[config.mk]
export PLATFORM = asap7
export DESIGN_NAME = rt_gray_codec_pipe
export DESIGN_NICKNAME = d
export VERILOG_FILES = /design/src/rtl/rt_gray_pkg.sv /design/src/rtl/rt_gray_codec_stage.sv /design/src/rtl/rt_gray_codec_pipe.sv
export SDC_FILE = /design/constraint.sdc
export NUM_CORES = 1
export LEC_CHECK = 0
export BUFFER_PORTS_ARGS = -buffer_cell BUFx2_ASAP7_75t_R
export CAP_MARGIN = 20
export CORE_ASPECT_RATIO = 1.1
export CORE_UTILIZATION = 50
export CORNER = TC
export DETAILED_ROUTE_END_ITERATION = 8
export PLACE_DENSITY = 0.79
export SLEW_MARGIN = 25
export SYNTH_ARGS = -nofsm -noshare
export SYNTH_HDL_FRONTEND = slang
export SYNTH_SLANG_ARGS = --single-unit
[constraint.sdc]
# times in ps, capacitances in fF
create_clock -name rt_i_clk -period 330 [get_ports rt_i_clk]
set_input_delay 16.5 -clock rt_i_clk [delete_from_list [all_inputs] [get_ports rt_i_clk]]
set_output_delay 16.5 -clock rt_i_clk [all_outputs]
set_load 1 [all_outputs]
[src/rtl/rt_gray_pkg.sv]
// rtl/rt_gray_pkg.sv - shared constants and helper functions for the Gray/binary codec pipeline
package rt_gray_pkg;

    localparam logic RT_MODE_G2B = 1'b0;
    localparam logic RT_MODE_B2G = 1'b1;

    // Pipeline depth: enough doubling shift-XOR stages to cover the word, never fewer than one.
    function automatic int rt_calc_stages(input int bit_num);
        int s;
        s = 0;
        for (int i = 0; i < 31; i++) begin
            if ((1 << i) < bit_num) begin
                s = i + 1;
            end
        end
        return (s < 1) ? 1 : s;
    endfunction

    // Clearing the lowest set bit leaves something only when two or more bits were set.
    function automatic logic rt_popcnt_gt1(input logic [63:0] v);
        return |(v & (v - 64'd1));
    endfunction

endpackage

[src/rtl/rt_gray_codec_stage.sv]
// rtl/rt_gray_codec_stage.sv - one shift-XOR pipeline stage covering all channels
module rt_gray_codec_stage
    import rt_gray_pkg::*;
#(
    parameter int PARAM_BIT_NUM = 4,
    parameter int PARAM_CH_NUM  = 1,
    parameter int STAGE_IDX     = 0
) (
    input  logic                                  rt_i_clk,
    input  logic                                  rt_i_rst,
    input  logic                                  i_adv,
    input  logic                                  i_valid,
    input  logic                                  i_mode,
    input  logic [PARAM_CH_NUM*PARAM_BIT_NUM-1:0] i_data,
    input  logic [PARAM_CH_NUM-1:0]               i_err,
    output logic                                  o_valid,
    output logic                                  o_mode,
    output logic [PARAM_CH_NUM*PARAM_BIT_NUM-1:0] o_data,
    output logic [PARAM_CH_NUM-1:0]               o_err
);

    localparam int SHIFT = 1 << STAGE_IDX;

    logic [PARAM_CH_NUM*PARAM_BIT_NUM-1:0] w_next;
    logic                                  r_valid;
    logic                                  r_mode;
    logic [PARAM_CH_NUM*PARAM_BIT_NUM-1:0] r_data;
    logic [PARAM_CH_NUM-1:0]               r_err;

    // Stage 0 is d ^ (d >> 1) for both modes; later stages only act on gray-to-binary words.
    genvar ch;
    generate
        for (ch = 0; ch < PARAM_CH_NUM; ch++) begin : g_ch
            logic [PARAM_BIT_NUM-1:0] w_ch;
            assign w_ch = i_data[ch*PARAM_BIT_NUM +: PARAM_BIT_NUM];
            assign w_next[ch*PARAM_BIT_NUM +: PARAM_BIT_NUM] =
                (STAGE_IDX == 0 || i_mode == RT_MODE_G2B) ? (w_ch ^ (w_ch >> SHIFT)) : w_ch;
        end
    endgenerate

    always_ff @(posedge rt_i_clk or posedge rt_i_rst) begin
        if (rt_i_rst) begin
            r_valid <= 1'b0;
            r_mode  <= 1'b0;
            r_data  <= '0;
            r_err   <= '0;
        end else if (i_adv) begin
            r_valid <= i_valid;
            if (i_valid) begin
                r_mode <= i_mode;
                r_data <= w_next;
                r_err  <= i_err;
            end
        end
    end

    assign o_valid = r_valid;
    assign o_mode  = r_mode;
    assign o_data  = r_data;
    assign o_err   = r_err;

endmodule

[src/rtl/rt_gray_codec_pipe.sv]
// rtl/rt_gray_codec_pipe.sv - pipelined multi-channel Gray/binary converter; RT_GRAY_STEP_CHK_EN enables the Gray-step checker
module rt_gray_codec_pipe
    import rt_gray_pkg::*;
#(
    parameter int PARAM_BIT_NUM = 4,
    parameter int PARAM_CH_NUM  = 1
) (
    input  logic                                  rt_i_clk,
    input  logic                                  rt_i_rst,
    input  logic                                  rt_i_valid,
    output logic                                  rt_o_ready,
    input  logic                                  rt_i_mode,
    input  logic [PARAM_CH_NUM*PARAM_BIT_NUM-1:0] rt_i_data,
    output logic                                  rt_o_valid,
    input  logic                                  rt_i_ready,
    output logic [PARAM_CH_NUM*PARAM_BIT_NUM-1:0] rt_o_data,
    output logic                                  rt_o_mode,
    output logic [PARAM_CH_NUM-1:0]               rt_o_err
);

    localparam int S = rt_calc_stages(PARAM_BIT_NUM);
    localparam int N = PARAM_CH_NUM * PARAM_BIT_NUM;

    logic                    w_adv;
    logic [PARAM_CH_NUM-1:0] w_err_in;
    logic                    w_valid [0:S];
    logic                    w_mode  [0:S];
    logic [N-1:0]            w_data  [0:S];
    logic [PARAM_CH_NUM-1:0] w_err   [0:S];

    // One global advance: the whole pipe moves or the whole pipe holds.
    assign w_adv      = !rt_o_valid | rt_i_ready;
    assign rt_o_ready = w_adv;

`ifdef RT_GRAY_STEP_CHK_EN
    logic [N-1:0]            r_last;
    logic                    r_seen;
    logic                    w_g2b_accept;

    assign w_g2b_accept = rt_i_valid & w_adv & (rt_i_mode == RT_MODE_G2B);

    genvar ch;
    generate
        for (ch = 0; ch < PARAM_CH_NUM; ch++) begin : g_chk
            assign w_err_in[ch] = r_seen & (rt_i_mode == RT_MODE_G2B) &
                rt_popcnt_gt1(64'(rt_i_data[ch*PARAM_BIT_NUM +: PARAM_BIT_NUM] ^
                                  r_last[ch*PARAM_BIT_NUM +: PARAM_BIT_NUM]));
        end
    endgenerate

    always_ff @(posedge rt_i_clk or posedge rt_i_rst) begin
        if (rt_i_rst) begin
            r_last <= '0;
            r_seen <= 1'b0;
        end else if (w_g2b_accept) begin
            r_last <= rt_i_data;
            r_seen <= 1'b1;
        end
    end
`else
    assign w_err_in = '0;
`endif

    assign w_valid[0] = rt_i_valid;
    assign w_mode[0]  = rt_i_mode;
    assign w_data[0]  = rt_i_data;
    assign w_err[0]   = w_err_in;

    genvar k;
    generate
        for (k = 0; k < S; k++) begin : g_stage
            rt_gray_codec_stage #(
                .PARAM_BIT_NUM (PARAM_BIT_NUM),
                .PARAM_CH_NUM  (PARAM_CH_NUM),
                .STAGE_IDX     (k)
            ) u_stage (
                .rt_i_clk (rt_i_clk),
                .rt_i_rst (rt_i_rst),
                .i_adv    (w_adv),
                .i_valid  (w_valid[k]),
                .i_mode   (w_mode[k]),
                .i_data   (w_data[k]),
                .i_err    (w_err[k]),
                .o_valid  (w_valid[k+1]),
                .o_mode   (w_mode[k+1]),
                .o_data   (w_data[k+1]),
                .o_err    (w_err[k+1])
            );
        end
    endgenerate

    assign rt_o_valid = w_valid[S];
    assign rt_o_mode  = w_mode[S];
    assign rt_o_data  = w_data[S];
    assign rt_o_err   = w_err[S];

endmodule
======== Word level (Yosys, flattened, before mapping) ========
Cells that the tools add are included.
operators by class
  multiplexer cells ....................... 1
  bitwise logic cells ..................... 3
  reduce and logical (&&, ||, !) cells .... 3
operator list
  cell                                  count
  4-bit 2-to-1 mux                      1
  2-bit AND reduction                   2
  4-bit by 2-bit XOR with 4-bit output  1
  4-bit by 3-bit XOR with 4-bit output  1
  1-bit logical NOT                     1
  1-bit OR                              1
storage, ports and cells
  register bits ........................... 12
  input bits .............................. 9
  word-level logic and storage cells ...... 13

======== Longest topological paths before layout ========
Gate-level depths: netlist of run 1.
  depth after elaboration ................. 3
  depth in mapped cells ................... 4
  gate-level depth less buffers ........... 3

======== Hierarchy ========
From an unflattened synthesis of run 1, not the netlist that was laid out.
second synthesis, totals
  cell total of the unflattened synthesis .. 79
  area, all modules ....................... 10.920 sq um
modules (own cells, without submodules)
  module                                     instances  cells an instance  area an instance (sq um)  sequential area each (sq um)
  rt_gray_codec_stage at g_stage[1].u_stage  1          40                 5.482                     2.654
  rt_gray_codec_stage at g_stage[0].u_stage  1          36                 5.190                     2.654
  rt_gray_codec_pipe                         1          3                  0.248                     0.000

======== Least setup slack after synthesis of run 1 ========
OpenSTA, ideal clock, no wires.
  path kind ............................... register to register
  from .................................... register g_stage[1].u_stage.r_valid
  to ...................................... register g_stage[1].u_stage.r_data[0]
  arrival time ............................ 147.7 ps
  data required time ...................... 311.0 ps
  setup slack ............................. 163.3 ps
  stages on the path, launching flop included .. 4
  buffers on the path ..................... 0
  clock period less this slack ............ 166.7 ps
  cell sequence ........................... DFFASRHQNx1 NOR2x2 OA21x2 AO31x2
between the ends
  word-level cells in the longest chain between the ends .. 3
RTL lines
  item                                  line                       RTL
  start, declared                       rt_gray_codec_stage.sv:25  logic r_valid;
  start signal, assigned                rt_gray_codec_stage.sv:48  r_valid <= i_valid;
  1-bit logical NOT                     rt_gray_codec_pipe.sv:32   assign w_adv = !rt_o_valid | rt_i_ready;
  1-bit OR                              rt_gray_codec_pipe.sv:32
  2-bit AND reduction (no source line)  -
  end signal, assigned                  rt_gray_codec_stage.sv:51  r_data <= w_next;
  end, declared                         rt_gray_codec_stage.sv:27  logic [PARAM_CH_NUM*PARAM_BIT_NUM-1:0] r_data;
Every way passes these cells.
A chain may end at the register's enable or synchronous reset.

======== Worst setup path after layout of run 1 ========
  from .................................... register g_stage[1].u_stage.r_valid
  to ...................................... output port rt_o_ready
between the ends
  word-level cells in the longest chain between the ends .. 2
RTL lines
  item               line                      RTL
  1-bit logical NOT  rt_gray_codec_pipe.sv:32
  1-bit OR           rt_gray_codec_pipe.sv:32
  end, declared      rt_gray_codec_pipe.sv:11  output logic rt_o_ready,
Every way passes these cells.

==> impl_results.md, run 1 <==
* DIE AREA at about 39 sq um
* DR DRC count at 0
* Crit path DAT at 190 ps
* Status: finished clean
* Initial drt markers at 1
* Final setup viols at 0
* Share of layout cells above drive strength 1 at 45.5%
* Core area at about 17 sq um
* First-pass GRT wire length at 222 um
* Setup Buffers After CTS at 0
* # port buffers at 15
* Largest delay share family, worst path: flip-flops
* Setup ws final at 124 ps
* Pwr Total at 141 uW
* M3 WL at 63 um
* Crit-path cells: NOR2x2, INVx2, BUFx2
* LEAKAGE at 0.00708 uW
* Number of diodes at 0
* Pin slew with the least headroom to its limit at slightly below 100 ps
* FMAX at 4850 MHz
* Vias per cell at 4.68
* Synth area leader: DFFASRHQNx1
* Clock transition at path regs at 24 ps
* Critical Path Sink Type: primary output
* Clock buffer count from CTS at 3
* FF+latch count, synth at 12
* Total iterations of the first detailed-routing run at 2
* Yosys top cell area share at 50.0%
* Tmin final at 206 ps
* Final design area excluding fillers at approximately 12 sq um
* Power density cells at between 10000 and 15000 nW/um^2
* TritonCTS clock tree: built
* Initial Util at 52.7%
* Placement-stage worst setup slack at 139 ps
* Overall routed net length at 126 um
* Synthesis-to-finish area growth at 30.9%
* Max cap viols at 0
* CP bufs+invs at 2
* Hold crit path type: in -> reg
* Latest clock arrival within the worst-skew pair at 41 ps
* Slew margin rel. at between 60 and 70%
* Kind of critical path: reg -> out
* Total grt overflow at 0
* Distinct cells, synth at 16
* Final Hold Violating Endpoints at 0
* Detail Route Antenna Nets at 0
* Setup TNS at 0 ps
* Sequential fraction of the synthesis area at roughly 50%
* # IOs at 17
* Clock skew at approximately 3.3 ps
* Unrepaired setup endpoints after global routing: false
* Crit Path Max Fanout at 7
* Routed WL per cell at roughly 1.1 um
* H-tree depth at 1
* Syn Area/Cell at 0.157 sq um
* Startpoint types: flip-flop
* Mapped Cells at 58
* Area contributors post-synth: DFFASRHQNx1, OA21x2, NAND2x1
* Post-CTS resize count at 0
* Worst path max stage delay at between 70 and 80 ps
* CTS Root Cell: BUFx2
* Slew Limit Fails at 0
* M4 routed WL at 12 um
* Mapped cell area at around 9.1 sq um
* Die Y at roughly 6.5 um
* Dpl cell area at 11.3 sq um
* Cts hold-fix bufs at 3
* Vias at 561
* Placer Congestion at 0.458
* Period utilisation layout at 62.5%
* Clk sink count at 12
* Worst vdd rail ir drop at 3.30 mV
* Largest net degree at the start of global routing at 13
* Final net count at between 90 and 100
* Die width at 6.07 um
* WL M2 at 39 um
* CTS Buffer Depth at 2
* CP Data Required Time at 314 ps
* Vias in the first global route at 590
* CP max stage cell: DFFASRHQNx1
* YS warnings at 1
* Hpwl dp at 103 um
* Num rows at 16
* GRT Total Usage at 4.75%
==> cells in the mapped netlist <==
cell type	instances
XOR2x2	3
NOR2x2	2
INVx1	8
INVx2	1
OA21x2	10
AOI21x1	2
DFFASRHQNx1	12
BUFx6f	1
TIEHIx1	1
BUFx2	1
NAND2x1	6
TIELOx1	1
OAI21x1	4
BUFx3	1
OR3x1	3
AO31x2	2
==> sequential cells by signal, indices dropped and copies added, names as in the netlist <==
name,flops
g_stage.u_stage.o_valid,2
g_stage.u_stage.o_data,8
g_stage.u_stage.o_mode,2
==> stage by stage <==
| step | utilization (%) | cells | hold slack, ps |
|---|---|---|---|
| 6_report | 69.0 | 120 | 3.38 |
| 5_1_grt | 69.0 | 120 | 3.98 |
| 4_1_cts | 69.0 | 120 | 4.03 |
| 3_5_place_dp | 65.5 | 113 | 42.1 |
| 3_3_place_gp | 65.5 | 113 | 41.5 |
| 2_1_floorplan | - | 69 | 20.1 |
==> final timing paths <==
check	endpoint	start	cells after the start	slack [ps]
worst max register to register	g_stage[0].u_stage.o_data[2]$_DFFE_PP0P_	g_stage[1].u_stage.o_valid$_DFFE_PP0P_	2	135
min in group asynchronous	g_stage[1].u_stage.o_mode$_DFFE_PP0P_	rt_i_rst	3	9
worst min-delay path	g_stage[0].u_stage.o_valid$_DFFE_PP0P_	rt_i_valid	3	3
max in group asynchronous	g_stage[0].u_stage.o_data[0]$_DFFE_PP0P_	rt_i_rst	3	298
worst max-delay path	rt_o_ready	g_stage[1].u_stage.o_valid$_DFFE_PP0P_	3	124
worst min register to register	g_stage[1].u_stage.o_data[3]$_DFFE_PP0P_	g_stage[1].u_stage.o_data[3]$_DFFE_PP0P_	2	70
==> cells in the final DEF, fill, tap and decap left out, drive strengths merged <==
master,instances
TIEHI,12
OAI21,4
TIELO,1
NAND2,6
OA21,10
AOI21,2
INV,9
DFFASRHQN,12
BUF,22
NOR2,2
OR3,3
AO31,2
XOR2,3
==> worst register-to-register path, stage delays in order (launching register included) <==
cell	delay, ps
DFFASRHQNx1	77
OAI21x1	59
OA21x2	41
==> layout make-up <==
class | instances | area [sq um]
Clock buffer | 4 | 0.394
Fill cell | 98 | 5.35
Inverter | 9 | 0.408
Multi-Input combinational cell | 32 | 3.75
Sequential cell | 12 | 4.55
Tap cell | 32 | 0.933
Tie cell | 13 | 0.569
Timing Repair Buffer | 18 | 1.31
==> power breakdown <==
group	switching (uW)	internal [uW]	leakage, uW	total (uW)
sequential	8.77	53.3	0.00223	62.1
combinational	20.2	24.9	0.00440	45.2
clock	14.6	19.4	0.000443	34.0
==> kinds of logic (layout without fill, tap and decap cells) <==
| group | count (synthesis) | after routing | synth area share (%) |
|---|---|---|---|
| xor gates and xnor gates | 3 | 3 | 5.29 |
| AOI/OAI and AO/OA | 18 | 18 | 24.0 |
| DFF | 12 | 12 | 50.0 |
| and+or+nand+nor | 11 | 11 | 11.9 |
| other | 2 | 13 | 0.962 |
| buffers and inverters | 12 | 31 | 7.85 |
==> per-layer routing <==
metal | GRT usage (%) | part of all wire (%)
M2 | 6.95 | 31
M3 | 10.0 | 50
M4 | 2.11 | 9.5
M5 | 4.30 | 7.9
M6 | 0 | 0
M7 | 0 | 0
Power figures use the tool's default switching activity.
==> inputs of run 2 (changes only) <==
CORE_UTILIZATION = 47   (was 50)
PLACE_DENSITY = 0.78   (was 0.79)
clock period = 173 ps   (was 330 ps; I/O delays follow)
==> impl_results.md, run 2 (synthesis results as in run 1) <==
* LEAKAGE at 0.00817 uW (+15%)
* CTS Root Cell: BUFx2
* Failing checks: setup timing
* Pin slew with the least headroom to its limit at 98.4 ps (+0.205 ps)
* Num rows at 16 (unchanged)
* Worst reg-to-reg setup slack at -12 ps (-147 ps)
* DR DRC count at 0 (unchanged)
* Most common cell after layout, fill and taps aside: BUFx2
* Vias at 591 (+5.3%)
* R2R cell count at 5 (+3)
* H-tree depth at 1 (unchanged)
* Critical Path Sink Type: flip-flop
* Hold crit path type: in -> async
* Overall routed net length at 141 um (+12%)
* Share of layout cells above drive strength 1 at 49.5% (+4.0 points)
* CP bufs+invs at 2 (unchanged)
* WHS at 3.73 ps (+0.350 ps)
* Hpwl dp at 109 um (+6.0%)
* Initial drt markers at 8 (+7)
* Max reg flops at 8 (unchanged)
* Routed WL per cell at 1.11 um (+5.7%)
* # IOs at 17 (unchanged)
* Final setup viols at 11 (+11)
* Vias per cell at 4.65 (-0.46%)
* TritonCTS clock tree: built
* FMAX at about 5400 MHz
* Unrepaired setup endpoints after global routing: true
* Latest clock arrival within the worst-skew pair at 40 ps (about the same)
* Tmin final at 185 ps
* Worst vdd rail ir drop at 6.66 mV (+100%)
* Worst path max stage delay at 69 ps (-6 ps)
* Clock buffer count from CTS at 3 (unchanged)
* Sw Pwr at 83.8 uW (+92%)
* Clock transition at path regs at 21 ps (-3 ps)
* Clock skew at 2.53 ps (-0.721 ps)
* GRT Total Usage at 5.28% (+0.52 points)
* Crit-path cells: BUFx3, OAI21x1, BUFx6f, NAND2x1, OA21x2
* Crit Path Max Fanout at 11 (+4)
* Power density cells at 20700 nW/um^2 (+74%)
* CTS Buffer Depth at 2 (unchanged)
* Largest delay share family, worst path: flip-flops
* CP Launch Point: g_stage[1].u_stage.o_valid$_DFFE_PP0P_
* Crit path DAT at 209 ps (+20 ps)
* CP max stage cell: DFFASRHQNx1
* Total iterations of the first detailed-routing run at 2 (unchanged)
* CP Data Required Time at 197 ps (-116 ps)
* First-pass GRT wire length at 258 um (+16%)
* Total grt overflow at 0 (unchanged)
* Pwr Total at 261 uW (+85%)
* Placer Congestion at 0.458 (+0.15%)
* Period utilisation layout at 107%
* Kind of critical path: reg -> reg
* Largest net degree at the start of global routing at 13 (unchanged)
* Reg2Reg Capture Point: g_stage[0].u_stage.o_data[2]$_DFFE_PP0P_
* Slew Limit Fails at 0 (unchanged)
* Startpoint types: flip-flop
* Setup TNS at -73.7 ps (-73.7 ps)
* Commonest non-fill, non-tap cells in the layout: BUFx2, DFFASRHQNx1, TIEHIx1, OA21x2, INVx1
* Switching Fraction at 32.1% (+1.3 points)
* Max cap viols at 0 (unchanged)
* # port buffers at 15 (unchanged)
* Status: finished with violations
* Die Y at 6.61 um (+2.1%)
* Internal cell power at 177 uW (+82%)
* Synthesis-to-finish area growth at 38.9%
* Die width at 6.19 um (+2.1%)
* Setup ws final at -12.0 ps (-136 ps)
* Final net count at 106 (+8.2%)
* Combinational power share at 38.4% (+6.4 points)
* DIE AREA at 41.0 sq um (+4.3%)
* Final Hold Violating Endpoints at 0 (unchanged)
* Initial Util at 50.6% (-2.1 points)
* Reg2Reg Launch Point: g_stage[1].u_stage.o_valid$_DFFE_PP0P_
* Core area at 18.0 sq um (+4.1%)
* Placement-stage worst setup slack at -1.47 ps (-141 ps)
* Number of diodes at 0 (unchanged)
* Vias in the first global route at 636 (+7.8%)
* Detail Route Antenna Nets at 0 (unchanged)
* Clock share of power at 16.6% (-7.5 points)
* Number of cells on the critical path at 5 (+2)
* Clk sink count at 12 (unchanged)
* Sequential share of power at 45.0% (+1.0 points)
* Slew margin rel. at 69.2% (about the same)
run 2: cell count changes in the layout (fill, tap and decap cells not counted), sizes merged:
cell,delta
BUF,+7
run 2: area by class of cell:
class / count / area, sq um
Fill cell: 98 / 5.32
Sequential cell: 12 / 4.55
Multi-Input combinational cell: 32 / 3.75
Timing Repair Buffer: 26 / 2.22
Tap cell: 32 / 0.933
Tie cell: 13 / 0.569
Inverter: 9 / 0.408
Clock buffer: 3 / 0.219
run 2: worst max-delay path by stage:
stage / to / slack, ps
final: g_stage[0].u_stage.o_data[2]$_DFFE_PP0P_ / -12
after global routing: g_stage[0].u_stage.o_data[0]$_DFFE_PP0P_ / -17
after floorplan: g_stage[1].u_stage.o_data[0]$_DFFE_PP0P_ / 6
after detailed placement: g_stage[1].u_stage.o_data[0]$_DFFE_PP0P_ / -1
after global placement: g_stage[1].u_stage.o_data[0]$_DFFE_PP0P_ / 3
after CTS: g_stage[1].u_stage.o_data[0]$_DFFE_PP0P_ / -13
run 2: power by group through the flow:
stage / combinational [uW] / clock [uW] / sequential, uW
2_1_floorplan: 69.0 / 0 / 117
3_3_place_gp: 88.4 / 0 / 120
3_5_place_dp: 90.3 / 0 / 120
4_1_cts: 98.2 / 43.5 / 118
5_1_grt: 106 / 47.2 / 119
6_report: 100 / 43.3 / 118
run 2: worst register-to-register path, stage delays in order (launching register included):
cell and delay [ps]:
DFFASRHQNx1 69, BUFx3 26, OAI21x1 11, BUFx6f 23, NAND2x1 17, OA21x2 24
run 2: what timing repair did:
item / 4_1_cts / 5_1_grt
setup endpoints to repair: 4 / 11
hold buffers: 3 / 0
setup buffers: 4 / 2
endpoints found under the hold margin: 14 / 0
pin swaps: 2 / 2
resized for setup: 2 / 0
run 2: per-stage QoR:
stage / cells / util [%] / area, sq um
6_report: 127 / 70.4 / 12.6
5_1_grt: 127 / 70.4 / 12.6
4_1_cts: 125 / 69.1 / 12.4
3_5_place_dp: 115 / 64.2 / 11.5
3_3_place_gp: 115 / 64.2 / 11.5
2_1_floorplan: 69 / - / 9.58
run 2: metal layers:
metal | GRT usage [%] | vias to the layer above | wire, um
M1 | - | 244 | -
M2 | 10.2 | 308 | 52
M3 | 10.3 | 26 | 70
M4 | 1.20 | 13 | 7
M5 | 4.32 | 0 | 11
M6 | 0 | 0 | 0
M7 | 0 | - | 0
